**config.mk**
```make
export PLATFORM = asap7
export DESIGN_NAME = store_trace_fifo
export DESIGN_NICKNAME = d
export VERILOG_FILES = /design/src/rtl/trace_pkg.sv /design/src/rtl/sync_fifo.sv /design/src/rtl/store_trace_fifo.sv
export SDC_FILE = /design/constraint.sdc
export NUM_CORES = 1
export LEC_CHECK = 0
export BUFFER_PORTS_ARGS = -buffer_cell BUFx2_ASAP7_75t_R
export CORE_ASPECT_RATIO = 1.25
export CORE_MARGIN = 1.5
export CORE_UTILIZATION = 60
export CORNER = WC
export DETAILED_ROUTE_END_ITERATION = 6
export GPL_ROUTABILITY_DRIVEN = 0
export PLACE_DENSITY = 0.92
export RECOVER_POWER = 25
export SLEW_MARGIN = 5
export SYNTH_ARGS = -nofsm -noshare
export SYNTH_HDL_FRONTEND = slang
export SYNTH_SLANG_ARGS = --single-unit
export TNS_END_PERCENT = 1
```
**constraint.sdc**
```tcl
# times in ps, capacitances in fF
create_clock -name clk -period 3860 [get_ports clk]
set_input_delay 193 -clock clk [delete_from_list [all_inputs] [get_ports clk]]
set_output_delay 193 -clock clk [all_outputs]
set_load 1 [all_outputs]
```
**src/rtl/trace_pkg.sv**
```systemverilog
// Shared types and constants for the store trace capture block.
package trace_pkg;

  localparam int TRACE_DEPTH   = 8;
  localparam int TRACE_STAMP_W = 16;
  localparam int DROP_CNT_W    = 8;

  // One captured store: where it went, what was written, and when.
  typedef struct packed {
    logic [31:0]              addr;
    logic [31:0]              data;
    logic [TRACE_STAMP_W-1:0] stamp;
  } trace_entry_t;

endpackage

```
**src/rtl/sync_fifo.sv**
```systemverilog
// Generic single-clock first-word-fall-through FIFO with occupancy count.
// The head word is read straight from the storage array, so rdata is valid
// in the cycle after the push that wrote it and has no input-to-output path.
module sync_fifo #(
  parameter int WIDTH = 8,
  parameter int DEPTH = 8
) (
  input  logic                   clk,
  input  logic                   reset,
  input  logic                   push,
  input  logic                   pop,
  input  logic [WIDTH-1:0]       wdata,
  output logic [WIDTH-1:0]       rdata,
  output logic [$clog2(DEPTH):0] count,
  output logic                   full,
  output logic                   empty
);

  localparam int PTR_W = $clog2(DEPTH);
  localparam int CNT_W = PTR_W + 1;

  logic [WIDTH-1:0] mem [DEPTH];
  logic [PTR_W-1:0] wr_ptr;
  logic [PTR_W-1:0] rd_ptr;
  logic             do_push;
  logic             do_pop;

  assign empty = (count == '0);
  assign full  = (count == CNT_W'(DEPTH));

  // A pop needs data present; a push is accepted when there is room or
  // when the head leaves in the same cycle.
  assign do_pop  = pop && !empty;
  assign do_push = push && (!full || do_pop);

  assign rdata = mem[rd_ptr];

  // Pointer and occupancy bookkeeping; pointers wrap naturally at DEPTH.
  always_ff @(posedge clk or posedge reset) begin
    if (reset) begin
      wr_ptr <= '0;
      rd_ptr <= '0;
      count  <= '0;
    end else begin
      if (do_push) wr_ptr <= wr_ptr + PTR_W'(1);
      if (do_pop)  rd_ptr <= rd_ptr + PTR_W'(1);
      case ({do_push, do_pop})
        2'b10:   count <= count + CNT_W'(1);
        2'b01:   count <= count - CNT_W'(1);
        default: count <= count;
      endcase
    end
  end

  // Storage array; cleared on reset so the head reads as zero when empty.
  always_ff @(posedge clk or posedge reset) begin
    if (reset) begin
      for (int i = 0; i < DEPTH; i++) mem[i] <= '0;
    end else if (do_push) begin
      mem[wr_ptr] <= wdata;
    end
  end

endmodule

```
**src/rtl/store_trace_fifo.sv**
```systemverilog
// Passive observer of the core's store bus: timestamps every store, queues
// it in a small FIFO and streams it out over valid/ready. It never stalls
// the core, so stores that arrive while the queue is full are counted and
// discarded.
module store_trace_fifo
  import trace_pkg::*;
#(
  parameter int DEPTH   = TRACE_DEPTH,
  parameter int STAMP_W = TRACE_STAMP_W
) (
  input  logic                   clk,
  input  logic                   reset,
  input  logic                   memwrite,
  input  logic [31:0]            dataadr,
  input  logic [31:0]            writedata,
  input  logic                   tr_ready,
  input  logic                   ovf_clear,
  output logic                   tr_valid,
  output logic [31:0]            tr_addr,
  output logic [31:0]            tr_data,
  output logic [STAMP_W-1:0]     tr_stamp,
  output logic [$clog2(DEPTH):0] count,
  output logic                   overflow,
  output logic [DROP_CNT_W-1:0]  drop_cnt
);

  // Same layout as trace_entry_t, but sized by this instance's STAMP_W.
  typedef struct packed {
    logic [31:0]        addr;
    logic [31:0]        data;
    logic [STAMP_W-1:0] stamp;
  } entry_t;

  logic [STAMP_W-1:0] stamp;
  entry_t             wr_entry;
  entry_t             rd_entry;
  logic               fifo_full;
  logic               fifo_empty;
  logic               pop;
  logic               drop;

  // Free-running cycle stamp; wraps modulo 2^STAMP_W.
  always_ff @(posedge clk or posedge reset) begin
    if (reset) stamp <= '0;
    else       stamp <= stamp + STAMP_W'(1);
  end

  assign wr_entry.addr  = dataadr;
  assign wr_entry.data  = writedata;
  assign wr_entry.stamp = stamp;

  assign pop  = tr_valid && tr_ready;
  assign drop = memwrite && fifo_full && !pop;

  sync_fifo #(
    .WIDTH ($bits(entry_t)),
    .DEPTH (DEPTH)
  ) u_fifo (
    .clk   (clk),
    .reset (reset),
    .push  (memwrite),
    .pop   (pop),
    .wdata (wr_entry),
    .rdata (rd_entry),
    .count (count),
    .full  (fifo_full),
    .empty (fifo_empty)
  );

  assign tr_valid = !fifo_empty;
  assign tr_addr  = rd_entry.addr;
  assign tr_data  = rd_entry.data;
  assign tr_stamp = rd_entry.stamp;

  // Sticky overflow and saturating drop count; a clear beats a same-cycle drop.
  always_ff @(posedge clk or posedge reset) begin
    if (reset) begin
      overflow <= 1'b0;
      drop_cnt <= '0;
    end else if (ovf_clear) begin
      overflow <= 1'b0;
      drop_cnt <= '0;
    end else if (drop) begin
      overflow <= 1'b1;
      if (drop_cnt != '1) drop_cnt <= drop_cnt + DROP_CNT_W'(1);
    end
  end

endmodule

```
==> impl_metrics.toml, run 1 <==
[timing]
slew_violations = 525
tightest_slew_ps = 881
rsz0062_at_grt = "false"
hold_ws_ps = 69.6
timing.fmax_mhz = 745
skew_ps = 15.1
slew_headroom = -1.75
hold_violations = 0
period_minus_slack_ps = 1342
fin_crit_sh = 0.348
finalSetupViolations = 0
fin_tns_setup_ps = 0

[synthesis]
synthFlopType = "DFFASRHQNx1"
yosys-top-cells-area = "DFFASRHQNx1 48%, OA21x2 8.9%, NAND2x1 6.6%"
yosys.area.top_type = "DFFASRHQNx1"
synthCells = 3781
synth.distinct_cells = 34
avgSynthCellArea_sq_um = 0.141
synth_top_area_frac = 0.480
synth-seq-area-share = 0.480
synth-xor-area-share = 0.00460
yosys.area_share.simple = 0.166
ys_warn_count = 1
synthesis.area_sq_um = 533
synth_comb_area_leader = "compound AO/OA/AOI/OAI gates"
synth_seq_cells = 675
yosys.area_share.adder = 0.000383
synthArstFlopShare = 1.00
synth-compound-area-share = 0.256

[critical_path]
cp.arrival_ps = 1149
crit_required_ps = 3667
endpoint_kind = "output port"
worst-path-max-fanout = 61
critPathKind = "register to output port"
start_kind = "register"

[final_layout]
num-fill-cells = 4104
drive_gt1_frac = 0.240
seq_area_sq_um = 256
multi_input_area_sq_um = 228
finish.utilization = 0.657
layout.nets = 4431
num_antenna_cells = 0
syn_to_final_growth_pct = 8.16
instances_no_fill = 4695

[clock_tree]
clk_pin_slew_ps = 25
post-cts-setup-buffer-count = 0
post_cts_resized = 0
cts_tree = "done"
cts_hold_buf = 0
cts_root_buf = "BUFx8"
clockBufferDepth = 3
cts_buffers = 37
clock-sinks = 675
cts_max_level = 2
clkLatencyLatePin_ps = 139

[status]
outcome = "complete, but fails checks"
violations = "capacitance limit, slew limit"

[floorplan]
fp.coreArea_sq_um = 877
io_pins = 163
die_y_um = 36.3
rows = 122
die_x_um = 29.7
die_area_sq_mm = 0.00108
initial_core_util = 0.608

[place]
placed_cells = 4628
hpwl_mm = 7.29
io_buffers = 162

[grt]
grt_pass1_vias = 34600
overflow = 0
grt_first_pass_wirelength_mm = 19.0
grt_start_max_net_pins = 101
grtUsageTotal = 0.134

[drt]
routed_wl_mm = 12.5
first_pass_iters = 4
remaining_drc_errors = 0
vias_per_cell = 8.26
wl_per_cell_um = 2.65
drt-initial-drc-count = 1282
vias = 38800
antenna_left = 0

[hold_path]
hp-class = "input pin to register"

[pwr]
leakage_uw = 4.93
peakVddDrop_v = 0.000963
pwr_density_cell_mw_per_mm2 = 1600

[flow_run]
drv_cap = 2
state kept, by name (all words and copies together), names as in the netlist:
register       count
u_fifo.mem       640
stamp             16
drop_cnt           8
u_fifo.count       4
u_fifo.rd_ptr      3
u_fifo.wr_ptr      3
overflow           1
Yosys cell counts (all sizes together) (2+ instances only):
cell type,count
NAND2,406
AND2,25
OR3,94
OAI21,8
OA211,246
NOR2,68
AO211,3
AND3,104
XNOR2,13
AO21,294
AOI211,2
OR2,7
AND4,165
OA21,464
INV,473
OR5,4
AOI21,275
DFFASRHQN,675
BUF,355
OR4,88
XOR2,2
NAND3,2
AO31,3
cell type report:
type,count,share of cell area
timing repair buffer,222,0.0312
sequential,675,0.444
clock buffer,53,0.0242
multi-input combinational,2277,0.395
clock inverter,14,0.00255
inverter,473,0.0361
tap,306,0.0155
tie,675,0.0512
stage by stage:
step	total power (uW)	worst slack, ps	instance area (sq um)
2_1_floorplan	737	341	562
3_3_place_gp	792	2925	561
3_5_place_dp	799	2912	561
4_1_cts	915	2758	577
5_1_grt	949	2497	576
6_report	923	2518	576
cells by family (layout without fill, tap and decap cells):
| family | after synthesis | in the layout |
|---|---|---|
| and+or+nand+nor | 965 | 965 |
| buffers and inverters | 828 | 762 |
| xor gates and xnor gates | 15 | 15 |
| AOI/OAI and AO/OA | 1296 | 1296 |
| DFF | 675 | 675 |
| other | 1 | 675 |
| adders and majority gates | 1 | 1 |
layout by cell type (no fill, tap or decap), types with 6 or more instances in the layout:
cell type and count:
BUFx16f 34, OA211x2 246, NOR2x1 68, TIEHIx1 675, DFFASRHQNx1 675, XNOR2x2 10, OR3x1 94, OR2x2 7
BUFx6f 6, AOI21x1 275, NAND2x1 405, AO21x1 294, BUFx2 184, BUFx3 8, BUFx5 28, OR4x1 88
OA21x2 464, AND4x1 165, INVx1 470, BUFx8 10, OAI21x1 8, INVx3 8, AND2x2 25, AND3x1 104
final timing paths:
path,startpoint,end,slack [ps],cells past startpoint
worst min-delay path,ovf_clear,drop_cnt[7],70,2
max in group asynchronous,reset,u_fifo.mem[326],2769,4
min in group asynchronous,reset,drop_cnt[0],279,2
worst max register to register,u_fifo.count[3],u_fifo.mem[171],3013,6
worst min register to register,u_fifo.mem[166],u_fifo.mem[166],81,1
worst max-delay path,u_fifo.rd_ptr[1],tr_addr[20],2518,6
per-layer routing:
layer  wire length, um  global-route usage
M5                 332              0.0222
M2                3420               0.309
M4                2200              0.0301
M3                6490               0.292
M6                   7                   0
M7                   0                   0
report_power, final:
group | total, uW | switching [uW] | leakage, uW | internal [uW]
combinational | 470 | 235 | 2.83 | 232
sequential | 335 | 51.3 | 1.78 | 282
clock | 118 | 57.2 | 0.319 | 60.7
total | 923 | 343 | 4.93 | 575
worst max-delay path: stages, from the launching register on:
cell	delay, ps
DFFASRHQNx1	172
INVx1	424
BUFx2	233
OA211x2	64
OR3x1	26
OA21x2	40
BUFx2	34
(Power assumes the default switching activity.)
==> run 2: changes to the inputs <==
--- a/config.mk
+++ b/config.mk
@@ -5,6 +5,7 @@
 export SDC_FILE = /design/constraint.sdc
 export NUM_CORES = 1
 export LEC_CHECK = 0
+export ABC_AREA = 1
 export BUFFER_PORTS_ARGS = -buffer_cell BUFx2_ASAP7_75t_R
 export CORE_ASPECT_RATIO = 1.25
 export CORE_MARGIN = 1.5
==> constraint.sdc (replaced) <==
# times in ps, capacitances in fF
create_clock -name clk -period 1250 [get_ports clk]
set_input_delay 62.5 -clock clk [delete_from_list [all_inputs] [get_ports clk]]
set_output_delay 62.5 -clock clk [all_outputs]
set_load 1 [all_outputs]
==> run 2 against run 1 <==
The run still ends with capacitance limit, slew limit unresolved. Critical endpoint is now tr_stamp[13]. Clock-buffer cell count grew 4. First-iteration DRC count grew 3.7%. Via count shrank 1.2%. Register-to-register slack lost 2600 ps. Largest cell class unchanged. Largest power group unchanged. Global-route usage grew 0.051 points. Highest routed layer is now M7. Routed wire length shrank 2.8%. Combinational power grew to 2.7 times the previous value.
==> impl_metrics.toml, run 2 <==
[final_layout]
top_regs = "u_fifo.mem (640), stamp (16), drop_cnt (8)"
layout.nets = 4291
fin_area_sq_um = 576
num_antenna_cells = 0
syn_to_final_growth_pct = 10.3
regMostFlops = "u_fifo.mem"
drive_gt1_frac = 0.151
final_cell_mix = "725 x AO21x1, 675 x DFFASRHQNx1, 675 x TIEHIx1"
instances_no_fill = 4550
layout_commonest_cell = "AO21x1"
num-fill-cells = 3922
largest_reg_flops = 640

[synthesis]
yosys.area_share.adder = 0.000391
synth_top_area_frac = 0.490
synthCells = 3516
synth_most_common_cell = "AO21x1"
synth-xor-area-share = 0.00676
ys_top_cells_by_count = "725 x AO21x1, 675 x DFFASRHQNx1, 567 x OAI21x1"
synthFlopType = "DFFASRHQNx1"
synth-compound-area-share = 0.284
yosys-top-cells-area = "DFFASRHQNx1 49%, OAI21x1 13%, AO21x1 12%"
yosys.area_share.simple = 0.148
synthArstFlopShare = 1.00
synth_comb_area_leader = "compound AO/OA/AOI/OAI gates"
yosys.area.top_type = "DFFASRHQNx1"
synth_seq_cells = 675
ys_warn_count = 1
synthesis.area_sq_um = 522
synth-seq-area-share = 0.490
synth.distinct_cells = 27
avgSynthCellArea_sq_um = 0.149

[timing]
hold_violations = 0
rsz0062_at_grt = "false"
timing.fmax_mhz = 1010
worst_slack_ps = 257
fin_crit_sh = 0.795
skew_ps = 12.2
tightest_slew_ps = 1148
finalSetupViolations = 0
slew_headroom = -2.59
slew_violations = 174
period_minus_slack_ps = 993
fin_tns_setup_ps = 0

[clock_tree]
cts_buffers = 37
cts_tree = "done"
cts_root_buf = "BUFx8"
post_cts_resized = 0
clkLatencyLatePin_ps = 137
clockBufferDepth = 3
cts_hold_buf = 135
clock-sinks = 675
clk_pin_slew_ps = 26
post-cts-setup-buffer-count = 0
cts_max_level = 2

[drt]
remaining_drc_errors = 0
wl_per_cell_um = 2.66
antenna_left = 0
drt-initial-drc-count = 1329
first_pass_iters = 5
vias = 38300
routed_wl_mm = 12.1
vias_per_cell = 8.42

[floorplan]
rows = 121
io_pins = 163
die_x_um = 29.4
initial_core_util = 0.607
die_area_sq_mm = 0.00106
fp.coreArea_sq_um = 861
die_y_um = 36.0

[critical_path]
cp.arrival_ps = 931
crit_required_ps = 1188
start_kind = "register"
endpoint_kind = "output port"
worst-path-max-fanout = 89
critPathKind = "register to output port"

[grt]
grt_first_pass_wirelength_mm = 18.9
grt_start_max_net_pins = 108
grt_pass1_vias = 34900
grtUsageTotal = 0.134
overflow = 0

[status]
outcome = "complete, but fails checks"
violations = "capacitance limit, slew limit"

[place]
placed_cells = 4349
preCtsSetupSlack_ps = 440
place_area_sq_um = 551
hpwl_mm = 6.82
io_buffers = 162

[pwr]
peakVddDrop_v = 0.00308
pwr_density_cell_mw_per_mm2 = 4600
leakage_uw = 5.12

[hold_path]
hp-class = "input pin to register"

[flow_run]
drv_cap = 1
run 2: cell count changes after synthesis, moves of 281 or more:
cell	before	now
OR4x1	88	400
NAND2x1	405	84
INVx1	473	192
OA21x2	464	86
AO21x1	294	725
OAI21x1	8	567
run 2: logic make-up after synthesis:
logic type	after synthesis
AOI/OAI and AO/OA	1465
and+or+nand+nor	796
DFF	675
buffers and inverters	556
xor gates and xnor gates	22
adders and majority gates	1
other	1
run 2: power by group:
group / leakage, uW / switching, uW / internal, uW
clock: 0.327 / 175 / 194
sequential: 1.58 / 178 / 828
combinational: 3.22 / 684 / 587
total: 5.12 / 1040 / 1610
run 2: final cells by class:
| class | instances | area (sq um) | area share |
|---|---|---|---|
| Tie cell | 675 | 29.5 | 0.0513 |
| Timing Repair Buffer | 356 | 27.9 | 0.0484 |
| Clock buffer | 57 | 14.6 | 0.0253 |
| Clock inverter | 8 | 1.08 | 0.00187 |
| Inverter | 192 | 8.60 | 0.0149 |
| Sequential cell | 675 | 256 | 0.444 |
| Tap cell | 303 | 8.84 | 0.0153 |
| Multi-Input combinational cell | 2284 | 230 | 0.399 |
run 2: worst max-delay path, cell delays in order, from the launching register on:
cell	delay, ps
DFFASRHQNx1	105
BUFx5	121
BUFx5	142
BUFx2	170
AO21x1	56
AO21x1	26
AO21x1	33
OAI21x1	23
BUFx2	45
run 2: path summary, 6_finish.rpt:
kind | from | endpoint | slack [ps] | cells after the start
worst max-delay path | u_fifo.rd_ptr[0] | tr_stamp[13] | 257 | 8
min in group asynchronous | reset | u_fifo.mem[260] | 322 | 5
max in group asynchronous | reset | u_fifo.mem[379] | 285 | 7
worst max register to register | u_fifo.count[3] | u_fifo.mem[278] | 419 | 8
worst min register to register | u_fifo.mem[250] | u_fifo.mem[250] | 79 | 1
worst min-delay path | dataadr[18] | u_fifo.mem[466] | 10 | 5
run 2: stage by stage:
step / total power [uW] / util / hold slack [ps]
after floorplan: 2050 / - / 66.9
after global placement: 2240 / 0.640 / 79.3
after detailed placement: 2270 / 0.640 / 80.6
after CTS: 2630 / 0.669 / 6.26
after global routing: 2730 / 0.669 / 3.67
final: 2650 / 0.669 / 10.2
run 2: per-layer routing:
metal  part of all wire  wire [um]  vias to the layer above  global-route usage
M7              0.00099         12                        -             0.00110
M6               0.0014         17                        5                   0
M5                0.025        299                       16              0.0230
M4                 0.17       2000                      347              0.0257
M3                 0.53       6450                     4084               0.294
M2                 0.27       3320                    20800               0.312
M1                    -          -                    13000                   -
